--- src/rtl/perf_counter_reader_if.sv ---
// Read port of the performance-counter block: request/address from the reader,
// one-cycle acknowledge and 32-bit data back from the counter block.
interface perf_counter_reader_if;
  logic        rd_req;
  logic [2:0]  rd_addr;
  logic        rd_ack;
  logic [31:0] rd_data;

  modport master (
    output rd_req,
    output rd_addr,
    input  rd_ack,
    input  rd_data
  );

  modport slave (
    input  rd_req,
    input  rd_addr,
    output rd_ack,
    output rd_data
  );
endinterface

--- src/rtl/perf_counter_reader.sv ---
// Cycle / retired-instruction counters fed by the commit stage, frozen on halt
// or run timeout, read through a fixed-latency request/acknowledge port.
// A read of address 0 latches both counters into a snapshot so that the wide
// values can be read back coherently over several 32-bit reads.
module perf_counter_reader #(
  parameter int CYC_W   = 40,
  parameter int INS_W   = 40,
  parameter int TIMEOUT = 100000
) (
  input  logic                  clk,
  input  logic                  rst_n,
  input  logic                  retire_v,
  input  logic                  halt,
  input  logic                  clr,
  perf_counter_reader_if.slave  rd_bus,
  output logic                  halted,
  output logic                  timed_out
);

  localparam logic [1:0] ST_RUN     = 2'd0;
  localparam logic [1:0] ST_HALTED  = 2'd1;
  localparam logic [1:0] ST_TIMEOUT = 2'd2;

  localparam bit              TO_EN   = (TIMEOUT != 0);
  localparam logic [CYC_W-1:0] TO_LAST = CYC_W'(TIMEOUT > 0 ? TIMEOUT - 1 : 0);

  logic [1:0]       state, state_nxt;
  logic [CYC_W-1:0] cyc_cnt, cyc_nxt;
  logic [INS_W-1:0] ins_cnt, ins_nxt;
  logic [CYC_W-1:0] snap_cyc;
  logic [INS_W-1:0] snap_ins;
  logic [31:0]      rd_word;
  logic             snap_take;

  // Next counter/state values: clr wins over everything, counting only in RUN,
  // and halt takes priority over a timeout landing on the same edge.
  always_comb begin
    state_nxt = state;
    cyc_nxt   = cyc_cnt;
    ins_nxt   = ins_cnt;
    if (clr) begin
      state_nxt = ST_RUN;
      cyc_nxt   = '0;
      ins_nxt   = '0;
    end else if (state == ST_RUN) begin
      cyc_nxt = cyc_cnt + 1'b1;
      if (retire_v) begin
        ins_nxt = ins_cnt + 1'b1;
      end
      if (halt) begin
        state_nxt = ST_HALTED;
      end else if (TO_EN && (cyc_cnt == TO_LAST)) begin
        state_nxt = ST_TIMEOUT;
      end
    end
  end

  // Counter and state registers, with halted/timed_out decoded from the next
  // state so they line up with the state register itself.
  always_ff @(posedge clk or negedge rst_n) begin
    if (!rst_n) begin
      state     <= ST_RUN;
      cyc_cnt   <= '0;
      ins_cnt   <= '0;
      halted    <= 1'b0;
      timed_out <= 1'b0;
    end else begin
      state     <= state_nxt;
      cyc_cnt   <= cyc_nxt;
      ins_cnt   <= ins_nxt;
      halted    <= (state_nxt == ST_HALTED);
      timed_out <= (state_nxt == ST_TIMEOUT);
    end
  end

  assign snap_take = rd_bus.rd_req && (rd_bus.rd_addr == 3'd0);

  // Snapshot capture on an address-0 read; takes the pre-edge counts, so a
  // read coinciding with clr still sees the values being cleared.
  always_ff @(posedge clk or negedge rst_n) begin
    if (!rst_n) begin
      snap_cyc <= '0;
      snap_ins <= '0;
    end else if (snap_take) begin
      snap_cyc <= cyc_cnt;
      snap_ins <= ins_cnt;
    end
  end

  // Read address decode; upper halves are zero-extended from the snapshot.
  always_comb begin
    rd_word = '0;
    case (rd_bus.rd_addr)
      3'd0:    rd_word = cyc_cnt[31:0];
      3'd1:    rd_word = 32'(snap_cyc >> 32);
      3'd2:    rd_word = snap_ins[31:0];
      3'd3:    rd_word = 32'(snap_ins >> 32);
      3'd4:    rd_word = {29'b0, timed_out, halted, (state == ST_RUN)};
      default: rd_word = '0;
    endcase
  end

  // Read response register: one ack per request, data held between reads.
  always_ff @(posedge clk or negedge rst_n) begin
    if (!rst_n) begin
      rd_bus.rd_ack  <= 1'b0;
      rd_bus.rd_data <= '0;
    end else begin
      rd_bus.rd_ack <= rd_bus.rd_req;
      if (rd_bus.rd_req) begin
        rd_bus.rd_data <= rd_word;
      end
    end
  end

endmodule

--- src/flat_wrapper.sv ---
// flat-port wrapper written by rule: the top's interface ports become plain ports
module perf_counter_reader_flat 
#(
  parameter int CYC_W   = 40,
  parameter int INS_W   = 40,
  parameter int TIMEOUT = 100000
)
  (clk, rst_n, retire_v, halt, clr, halted, timed_out, rd_bus_rd_req, rd_bus_rd_addr, rd_bus_rd_ack, rd_bus_rd_data);
  perf_counter_reader_if rd_bus_i ();
  input  logic clk;
  input  logic rst_n;
  input  logic retire_v;
  input  logic halt;
  input  logic clr;
  output logic halted;
  output logic timed_out;
  input wire logic [$bits(rd_bus_i.rd_req)-1:0] rd_bus_rd_req;
  input wire logic [$bits(rd_bus_i.rd_addr)-1:0] rd_bus_rd_addr;
  output wire logic [$bits(rd_bus_i.rd_ack)-1:0] rd_bus_rd_ack;
  output wire logic [$bits(rd_bus_i.rd_data)-1:0] rd_bus_rd_data;
  assign rd_bus_i.rd_req = rd_bus_rd_req;
  assign rd_bus_i.rd_addr = rd_bus_rd_addr;
  assign rd_bus_rd_ack = rd_bus_i.rd_ack;
  assign rd_bus_rd_data = rd_bus_i.rd_data;
  perf_counter_reader #(.CYC_W(CYC_W), .INS_W(INS_W), .TIMEOUT(TIMEOUT)) u_core (.clk(clk), .rst_n(rst_n), .retire_v(retire_v), .halt(halt), .clr(clr), .rd_bus(rd_bus_i), .halted(halted), .timed_out(timed_out));
endmodule
--- config.mk ---
export PLATFORM = asap7
export DESIGN_NAME = perf_counter_reader_flat
export DESIGN_NICKNAME = d
export VERILOG_FILES = /design/src/rtl/perf_counter_reader_if.sv /design/src/rtl/perf_counter_reader.sv /design/src/flat_wrapper.sv
export SDC_FILE = /design/constraint.sdc
export NUM_CORES = 1
export LEC_CHECK = 0
export BUFFER_PORTS_ARGS = -buffer_cell BUFx2_ASAP7_75t_R
export CORE_AREA = 2 2 19 19.2
export CORNER = TC
export DETAILED_ROUTE_END_ITERATION = 12
export DIE_AREA = 0 0 21 21.2
export PLACE_DENSITY = 0.73
export SLEW_MARGIN = 15
export SYNTH_ARGS = -nofsm -noshare
export SYNTH_HDL_FRONTEND = slang
export SYNTH_SLANG_ARGS = --single-unit
--- constraint.sdc ---
# times in ps, capacitances in fF
create_clock -name clk -period 680 [get_ports clk]
set_clock_uncertainty 5 [all_clocks]
set_input_delay 68 -clock clk [delete_from_list [all_inputs] [get_ports clk]]
set_output_delay 68 -clock clk [all_outputs]
set_load 1 [all_outputs]
==> results.yml, run 1 <==
critical_path:
  worst_r2r_path_depth: 5
  crit_path_max_incr_delay_ps: 84
  cp.arrival_ps: 439
  crit_fanout: 14
  crit_type: "reg2reg"
  endpoint_kind: "register"
  critPathMostFrequentCell: "OR5x1"
  cp.required_ps: 743
  crit_chain: "OR5x1 > OR4x1 > OR5x1 > XOR2x2 > AND2x2"
  start_kind: "register"
  crit_slowest_cell: "DFFASRHQNx1"
clock_tree:
  holdBufCountCts: 1
  clockBufferDepth: 2
  postCtsSetupBuffers: 0
  cts_buffers: 17
  clk_pin_slew_ps: 17
  cts_tree: "built"
  cts-root-buf: "BUFx4"
  htree_levels: 4
  cts.repair.resized: 0
  cts_sinks: 165
  clk_latency_ps: 88
global_routing:
  busiest_layer: "M2"
  overflow: 0
  m4_usage: 0.0172
  grt_pass1_wl_um: 4070
  m2_usage: 0.167
  grt_usage: 0.0705
  grt_pass1_vias: 7501
  grt_max_degree: 128
  grtUsagem3: 0.143
die:
  die_h_um: 21.2
  die_x_um: 21
  rows: 63
  start_util: 0.443
  dieArea_um2: 445
  coreArea_um2: 288
  io_pins: 44
route:
  postRouteAntennaNets: 0
  wl_per_cell_um: 2.26
  drcViolationCount: 0
  drt-total-wl_um: 2580
  first_iter_violations: 252
  vias_per_cell: 7.50
  dr_total_vias: 8571
  firstDrtPassIters: 4
pwr:
  pwr-share-seq: 0.438
  vdd_drop_max_mv: 1.77
  p_comb_frac: 0.123
  p_sw_frac: 0.325
  p_per_area_mw_per_mm2: 3950
  cellLeakagePower_nw: 100
  switchingPower_w: 0.000185
  power_w: 0.000570
  p_int_w: 0.000385
  clock_power_share: 0.439
sta:
  fin_tns_setup_ps: 0
  timing.fmax_mhz: 2660
  slew_headroom: 0.0294
  finalHoldViolCount: 0
  fin_ws_ps: 304
  rsz0062_at_grt: "no"
  maxSlewViolCount: 0
  timing.final.crit_period_ps: 376
  finalSetupViolCount: 0
  period_share: 0.553
  worst_slew_pin_slew_ps: 311
place:
  placed_area_um2: 139
  pre_cts_ws_ps: 264
  portBuffers: 43
  hpwl_um: 1850
  gp_congestion: 0.576
logic_synthesis:
  avgSynthCellArea_um2: 0.156
  ys_ff_latch: 165
  yosysWarnings: 1
  seq_area_frac_synth: 0.491
  synth_top_area_share: 0.491
  synth_area_leader_cell: "DFFASRHQNx1"
  yosys-top-cells-area: "DFFASRHQNx1, AND2x2, AOI21x1"
  synth_cells: 816
  synth_cell_types: 31
  netlist_area_um2: 127
job:
  drv_cap: 0
final_layout:
  nets: 1013
  final_area_um2: 144
  antenna_cells: 0
  drive_above_1_share: 0.329
  area_delta_synth_final_pct: 13.4
  fin_util: 0.502
worst_hold_path:
  hold_class: "in2async"
outcome:
  status: "finished clean"
[power by group through the flow]
stage	Sequential, W	Clock (W)	Combinational (W)
after detailed placement	0.000255	0	0.0000701
after global routing	0.000251	0.000260	0.0000747
after global placement	0.000254	0	0.0000691
final	0.000250	0.000250	0.0000700
after floorplan	0.000250	0	0.0000531
after CTS	0.000250	0.000252	0.0000704
[state kept, by name, summed over array words and instances (netlist names)]
register and flops:
u_core.cyc_cnt 40, u_core.ins_cnt 40, u_core.snap_ins 40, u_core.rd_bus.rd_data 32, u_core.snap_cyc 8, u_core.state 2
u_core.halted 1, u_core.rd_bus.rd_ack 1, u_core.timed_out 1
[kinds of logic (layout without fill, tap and decap cells)]
kind of cell              after synthesis  after routing  synth area share
and+or+nand+nor                       352            352             0.258
DFF                                   165            165             0.491
other                                   1            165          0.000343
buffers and inverters                  93            130            0.0430
xor gates and xnor gates               59             59            0.0743
AOI/OAI and AO/OA                     146            146             0.133
[synthesized netlist by cell type (all sizes together)]
master / instances
AND2: 106
AND3: 24
AND4: 4
AND5: 3
AO21: 14
AO211: 1
AOI21: 76
AOI211: 1
BUF: 45
DFFASRHQN: 165
INV: 48
NAND2: 13
NAND3: 2
NOR2: 11
NOR3: 1
OA21: 5
OA211: 29
OA22: 2
OA222: 3
OAI21: 14
OAI22: 1
OR2: 46
OR3: 60
OR4: 57
OR5: 25
TIEHI: 1
XNOR2: 7
XOR2: 52
[worst paths after layout]
check	slack, ps	end	from
setup / recovery	304	u_core.cyc_cnt[33]$_DFFE_PN0P_	u_core.cyc_cnt[5]$_DFFE_PN0P_
hold / removal	0.7	u_core.snap_cyc[36]$_DFFE_PN0P_	rst_n
setup reg to reg	304	u_core.cyc_cnt[33]$_DFFE_PN0P_	u_core.cyc_cnt[5]$_DFFE_PN0P_
hold reg to reg	51	u_core.snap_ins[9]$_DFFE_PN0P_	u_core.snap_ins[9]$_DFFE_PN0P_
max in group asynchronous	497	u_core.rd_bus.rd_data[18]$_DFFE_PN0P_	rst_n
min in group clk	9	u_core.cyc_cnt[7]$_DFFE_PN0P_	clr
[cells in the final DEF (no fill, tap or decap), drive strengths merged, types with 2 or more instances in the layout]
cell	instances
CKINVDC	3
OR2	46
AND3	24
DFFASRHQN	165
XNOR2	7
BUF	69
NAND3	2
AND4	4
OA211	29
OR4	57
OA22	2
TIEHI	165
OA21	5
AND5	3
INV	58
OA222	3
NAND2	13
OR5	25
AOI21	76
NOR2	11
XOR2	52
AO21	14
OR3	60
OAI21	14
AND2	106
[critical path: cells and delay by family (launching register included)]
kind	cells	cell delay (ps)
AND/OR/NAND/NOR	4	228
flip-flops	1	84
XOR/XNOR	1	36
[layout make-up]
class	instances	area (um^2)
clock buffers	19	3.75
clock inverters	13	2.01
fillers	1446	143
inverters	48	2.13
multi-input cells	557	59.3
flip-flops and latches	165	62.5
well taps	126	3.67
tie cells	165	7.22
repair buffers	50	3.82
[metal layers]
layer / share of wire / wire [um]
M5: 0.022 / 57
M3: 0.52 / 1330
M4: 0.086 / 223
M2: 0.38 / 971
M7: 0 / 0
M6: 0 / 0
[through the flow]
stage	hold slack [ps]	std cells
2_1_floorplan	41.8	980
3_3_place_gp	52.0	1110
3_5_place_dp	52.5	1110
4_1_cts	5.31	1143
5_1_grt	1.58	1143
6_report	0.735	1143
Note: power is estimated with default switching activity, not from simulation.
==> inputs of run 2 (changes only) <==
--- a/config.mk
+++ b/config.mk
@@ -10,7 +10,7 @@
 export CORNER = TC
 export DETAILED_ROUTE_END_ITERATION = 12
 export DIE_AREA = 0 0 21 21.2
-export PLACE_DENSITY = 0.73
+export PLACE_DENSITY = 0.75
 export SLEW_MARGIN = 15
 export SYNTH_ARGS = -nofsm -noshare
 export SYNTH_HDL_FRONTEND = slang
==> constraint.sdc (replaced) <==
# times in ps, capacitances in fF
create_clock -name clk -period 340 [get_ports clk]
set_clock_uncertainty 5 [all_clocks]
set_input_delay 34 -clock clk [delete_from_list [all_inputs] [get_ports clk]]
set_output_delay 34 -clock clk [all_outputs]
set_load 1 [all_outputs]
==> results.yml, run 2 (synthesis results as in run 1) <==
outcome:
  status: "complete, but fails checks"
  violations: "hold timing"
worst_hold_path:
  hold_class: "in2async"
critical_path:
  endpoint_kind: "register"
  crit_path_max_incr_delay_ps: 78
  crit_chain: "NAND2x1 > OR4x2 > OR5x1 > XOR2x2 > AND2x2"
  reg2reg_slack_ps: 8
  cp.arrival_ps: 393
  crit_end: "u_core.cyc_cnt[25]$_DFFE_PN0P_"
  cp.required_ps: 401
  crit_slowest_cell: "OR4x2"
  r2r-start: "u_core.state[1]$_DFF_PN0_"
  crit_type: "reg2reg"
  r2r_end: "u_core.cyc_cnt[25]$_DFFE_PN0P_"
  start_kind: "register"
  crit_fanout: 13
  worst_r2r_path_depth: 5
  startpoint: "u_core.state[1]$_DFF_PN0_"
die:
  coreArea_um2: 288
  io_pins: 44
  die_x_um: 21
  die_h_um: 21.2
  dieArea_um2: 445
  rows: 63
  start_util: 0.443
sta:
  rsz0062_at_grt: "no"
  timing.final.crit_period_ps: 332
  fin_ws_ps: 8.41
  finalHoldViolCount: 1
  period_share: 0.975
  worst_slew_pin_slew_ps: 207
  finalHoldWorstSlack_ps: -0.930
  slew_headroom: 0.355
  maxSlewViolCount: 0
  timing.fmax_mhz: 3020
  fin_tns_setup_ps: 0
  finalSetupViolCount: 0
final_layout:
  area_delta_synth_final_pct: 18.3
  fin_util: 0.524
  antenna_cells: 0
  multi_input_area_um2: 59.3
  ff_latch_area_um2: 62.5
  drive_above_1_share: 0.378
  layout_common_cells: "DFFASRHQNx1, TIEHIx1, AND2x2, AOI21x1, BUFx3"
  nets: 1090
  fill_cells: 1418
  top_regs: "u_core.cyc_cnt (40), u_core.ins_cnt (40), u_core.snap_ins (40)"
global_routing:
  grt_pass1_wl_um: 4210
  grt_max_degree: 68
  grt_pass1_vias: 8012
  grt_usage: 0.0725
  overflow: 0
route:
  first_iter_violations: 213
  wl_per_cell_um: 2.16
  vias_per_cell: 7.29
  dr_total_vias: 8898
  drcViolationCount: 0
  postRouteAntennaNets: 0
  drt-total-wl_um: 2630
  firstDrtPassIters: 4
job:
  drv_cap: 0
clock_tree:
  clk_pin_slew_ps: 17
  cts-root-buf: "BUFx4"
  cts_sinks: 165
  cts_buffers: 17
  cts_tree: "built"
  postCtsSetupBuffers: 0
  clk_latency_ps: 86
  clockBufferDepth: 2
  htree_levels: 4
place:
  portBuffers: 43
  gp_congestion: 0.586
  pre_cts_ws_ps: 3.94
  hpwl_um: 1940
pwr:
  p_per_area_mw_per_mm2: 7470
  vdd_drop_max_mv: 3.80
  cellLeakagePower_nw: 114
## run 2: cell types whose count changed in the layout (fill, tap and decap cells not counted), moves of 2 or more
cell | previous run | this run
BUFx2 | 43 | 52
INVx4 | 2 | 5
BUFx6f | 1 | 3
INVx6 | 3 | 1
BUFx3 | 5 | 70
## run 2: layer usage
layer,part of all wire,routed length [um],GRT usage
M2,0.35,919,0.166
M3,0.54,1410,0.155
M4,0.095,251,0.0162
M5,0.018,48,0.0143
M6,0,0,0
M7,0,0,0
## run 2: cell type report
cell class	instances	area share
sequential	165	0.415
multi-input combinational	557	0.394
timing repair buffer	127	0.0707
tie	165	0.0479
clock buffer	19	0.0249
tap	126	0.0244
inverter	48	0.0141
clock inverter	13	0.00929
## run 2: worst min path at each step
stage                     slack [ps]                        endpoint  depth (start not counted)
after floorplan                    8   u_core.cyc_cnt[0]$_DFFE_PN0P_                          0
after global placement            52  u_core.snap_ins[8]$_DFFE_PN0P_                          1
after detailed placement          52  u_core.snap_ins[8]$_DFFE_PN0P_                          1
after CTS                          2  u_core.ins_cnt[18]$_DFFE_PN0P_                          4
after global routing               3   u_core.cyc_cnt[7]$_DFFE_PN0P_                          4
final                           -0.9  u_core.cyc_cnt[35]$_DFFE_PN0P_                          4
## run 2: where the power goes
part           switching [W]  internal (W)  total [W]
sequential         0.0000387      0.000458   0.000497
combinational      0.0000840     0.0000650   0.000149
clock               0.000233      0.000247   0.000480
total               0.000356      0.000770    0.00113
## run 2: stage by stage
step / area, um^2 / hold slack (ps) / power [W] / instances
finish: 151 / -0.930 / 0.00113 / 1220
global placement: 145 / 51.8 / 0.000651 / 1178
floorplan: 135 / 7.84 / 0.000606 / 980
CTS: 151 / 2.18 / 0.00113 / 1220
detailed placement: 145 / 52.3 / 0.000654 / 1178
global route: 151 / 3.27 / 0.00116 / 1220
## run 2: worst max-delay path, delay by kind of cell, from the launching register on
kind	cells	cell delay (ps)
DFF	1	74
xor gates and xnor gates	1	35
and+or+nand+nor	4	194
## run 2: timing repair
action,CTS,global route
endpoints found under the setup margin,0,5
resized for setup,0,2
hold buffers,10,0
hold endpoints to repair,62,0
==> inputs of run 3 (changes only) <==
--- a/config.mk
+++ b/config.mk
@@ -5,13 +5,14 @@
 export SDC_FILE = /design/constraint.sdc
 export NUM_CORES = 1
 export LEC_CHECK = 0
+export ABC_AREA = 1
 export BUFFER_PORTS_ARGS = -buffer_cell BUFx2_ASAP7_75t_R
-export CORE_AREA = 2 2 19 19.2
+export CORE_AREA = 2 2 20.3 20.5
 export CORNER = TC
 export DETAILED_ROUTE_END_ITERATION = 12
-export DIE_AREA = 0 0 21 21.2
-export PLACE_DENSITY = 0.75
-export SLEW_MARGIN = 15
+export DIE_AREA = 0 0 22.3 22.5
+export PLACE_DENSITY = 0.65
+export SLEW_MARGIN = 25
 export SYNTH_ARGS = -nofsm -noshare
 export SYNTH_HDL_FRONTEND = slang
 export SYNTH_SLANG_ARGS = --single-unit
==> results.yml, run 3 <==
outcome:
  status: "finished clean"
final_layout:
  multi_input_area_um2: 74.9
  area_delta_synth_final_pct: 12.7
  fin_cells: 1446
  ff_latch_area_um2: 62.5
  fill_cells: 1742
  final_common_cell: "NOR2x1"
  nets: 1308
  top_regs: "u_core.cyc_cnt (40), u_core.ins_cnt (40), u_core.snap_ins (40)"
  fin_util: 0.508
  drive_above_1_share: 0.165
  layout_common_cells: "NOR2x1, DFFASRHQNx1, TIEHIx1, INVx1, NAND2x1"
  antenna_cells: 0
place:
  hpwl_um: 2490
  place_inst: 1402
  portBuffers: 43
  gp_congestion: 0.591
critical_path:
  r2r-start: "u_core.cyc_cnt[9]$_DFFE_PN0P_"
  crit_type: "reg2reg"
  endpoint_kind: "register"
  start_kind: "register"
  cp.required_ps: 404
  crit_chain: "NOR2x1 > NAND2x1 > NOR2x2 > NAND2x2 > INVx1 > NAND2x1 > NOR2x1 > AND2x2 > NOR2x2"
  crit_fanout: 6
  crit_slowest_cell: "DFFASRHQNx1"
  crit_path_max_incr_delay_ps: 82
  critPathTopFamily: "simple AND/OR/NAND/NOR gates"
  worst_r2r_path_depth: 9
  reg2reg_slack_ps: 36
  cp.arrival_ps: 368
  cp_num_buf_inv: 1
  r2r_end: "u_core.cyc_cnt[35]$_DFFE_PN0P_"
pwr:
  p_per_area_mw_per_mm2: 5980
  p_int_w: 0.000661
  p_sw_frac: 0.339
  pwr-share-seq: 0.390
  vdd_drop_max_mv: 2.56
  clock_power_share: 0.486
  cellLeakagePower_nw: 108
  p_comb_frac: 0.124
  switchingPower_w: 0.000339
clock_tree:
  cts_sinks: 165
  htree_levels: 4
  cts.repair.resized: 0
  clk_pin_slew_ps: 18
  postCtsSetupBuffers: 0
  clk_latency_ps: 90
  cts_tree: "built"
  clockBufferDepth: 2
  cts-root-buf: "BUFx4"
  cts_buffers: 17
route:
  drt-total-wl_um: 3260
  dr_total_vias: 9964
  drcViolationCount: 0
  first_iter_violations: 290
  m3_wirelength_um: 1670
  top_layer: "M5"
  postRouteAntennaNets: 0
  wl_m2_um: 1280
  firstDrtPassIters: 4
  vias_per_cell: 6.89
  wl_m4_um: 253
  wl_per_cell_um: 2.26
global_routing:
  grt_max_degree: 64
  grt_usage: 0.0788
  grt_pass1_vias: 8939
  grt_pass1_wl_um: 4990
  overflow: 0
worst_hold_path:
  worstHoldPathCells: 5
  worstHoldStart: "retire_v"
  hold_path_end: "u_core.ins_cnt[1]$_DFFE_PN0P_"
  hold_class: "in2reg"
die:
  die_h_um: 22.5
  dieArea_um2: 502
  start_util: 0.451
  die_x_um: 22.3
  rows: 67
  io_pins: 44
  coreArea_um2: 329
logic_synthesis:
  yosysMostFrequentCell: "NOR2x1"
  ys_ff_latch: 165
  async_reset_ff_frac: 1.00
  synth_cell_types: 37
  yosys-top-cells-area: "DFFASRHQNx1, NOR2x1, NAND2x1"
  synthTopCellsByCount: "NOR2x1, DFFASRHQNx1, INVx1"
  synth_area_leader_cell: "DFFASRHQNx1"
  yosysWarnings: 1
  synth_cells: 1088
  avgSynthCellArea_um2: 0.136
  netlist_area_um2: 148
  seq_area_frac_synth: 0.421
  synth_top_area_share: 0.421
  synthFlopType: "DFFASRHQNx1"
sta:
  finalHoldWorstSlack_ps: 5.20
  rsz0062_at_grt: "no"
  timing.final.crit_period_ps: 304
  period_share: 0.893
  fin_tns_setup_ps: 0
  finalSetupViolCount: 0
  finalHoldViolCount: 0
  slew_headroom: 0.530
  timing.fmax_mhz: 3290
  maxSlewViolCount: 0
  worst_slew_pin_slew_ps: 150
job:
  drv_cap: 0
==> run 3: cell types whose count changed after synthesis, moves of 48 or more <==
cell     before  now
INVx1        48  158
AOI21x1      76   27
OR4x1        57    9
NOR2x1       11  197
AND2x2      104   31
NAND2x1      13  119
XOR2x2       52    0
OR3x1        60   12
==> run 3: logic make-up (layout without fill, tap and decap cells) <==
group / after synthesis / in the layout / share of synthesized area
AO/OA/AOI/OAI: 201 / 201 / 0.152
buffers and inverters: 206 / 266 / 0.0738
flip-flops: 165 / 165 / 0.421
AND/OR/NAND/NOR: 515 / 515 / 0.352
other: 1 / 165 / 0.000295
==> run 3: timing repair <==
item	4_1_cts	5_1_grt
hold endpoints to repair	47	2
hold buffers	9	1
endpoints found under the setup margin	0	0
==> run 3: final cells by class <==
type,count,share of cell area
Multi-Input combinational cell,716,0.448
Sequential cell,165,0.374
Tie cell,165,0.0432
Inverter,162,0.0430
Timing Repair Buffer,72,0.0381
Tap cell,134,0.0234
Clock buffer,20,0.0222
Clock inverter,12,0.00837
==> run 3: worst max path at each step <==
stage	start	endpoint	slack, ps	cells after the start
finish	u_core.cyc_cnt[9]$_DFFE_PN0P_	u_core.cyc_cnt[35]$_DFFE_PN0P_	36	9
global route	u_core.cyc_cnt[9]$_DFFE_PN0P_	u_core.cyc_cnt[19]$_DFFE_PN0P_	28	7
detailed placement	u_core.cyc_cnt[9]$_DFFE_PN0P_	u_core.cyc_cnt[35]$_DFFE_PN0P_	41	9
global placement	u_core.cyc_cnt[9]$_DFFE_PN0P_	u_core.cyc_cnt[35]$_DFFE_PN0P_	45	9
floorplan	u_core.cyc_cnt[5]$_DFFE_PN0P_	u_core.cyc_cnt[35]$_DFFE_PN0P_	66	9
CTS	u_core.cyc_cnt[5]$_DFFE_PN0P_	u_core.cyc_cnt[14]$_DFFE_PN0P_	39	8
==> run 3: power by group through the flow <==
stage	sequential (W)	combinational, W	clock, W
2_1_floorplan	0.000395	0.0000906	0
3_5_place_dp	0.000398	0.000120	0
6_report	0.000390	0.000124	0.000486
4_1_cts	0.000389	0.000122	0.000491
3_3_place_gp	0.000398	0.000119	0
5_1_grt	0.000390	0.000132	0.000510
==> run 3: layer usage <==
metal | up-vias | GRT usage
M1 | 3736 | -
M2 | 5660 | 0.184
M3 | 502 | 0.164
M4 | 66 | 0.0179
M5 | 0 | 0.0156
M6 | 0 | 0
M7 | - | 0
==> run 3: through the flow <==
step	power (W)	cell area, um^2	setup slack [ps]
CTS	0.00100	167	38.9
global placement	0.000517	161	45.3
global route	0.00103	167	28.0
floorplan	0.000485	156	66.3
finish	0.00100	167	36.4
detailed placement	0.000518	161	40.7
==> run 3: worst reg2reg max path, delay by kind of cell, from the launching register on <==
kind	cells	stage delay (ps)
DFF	1	82
and+or+nand+nor	8	181
buffers and inverters	1	16
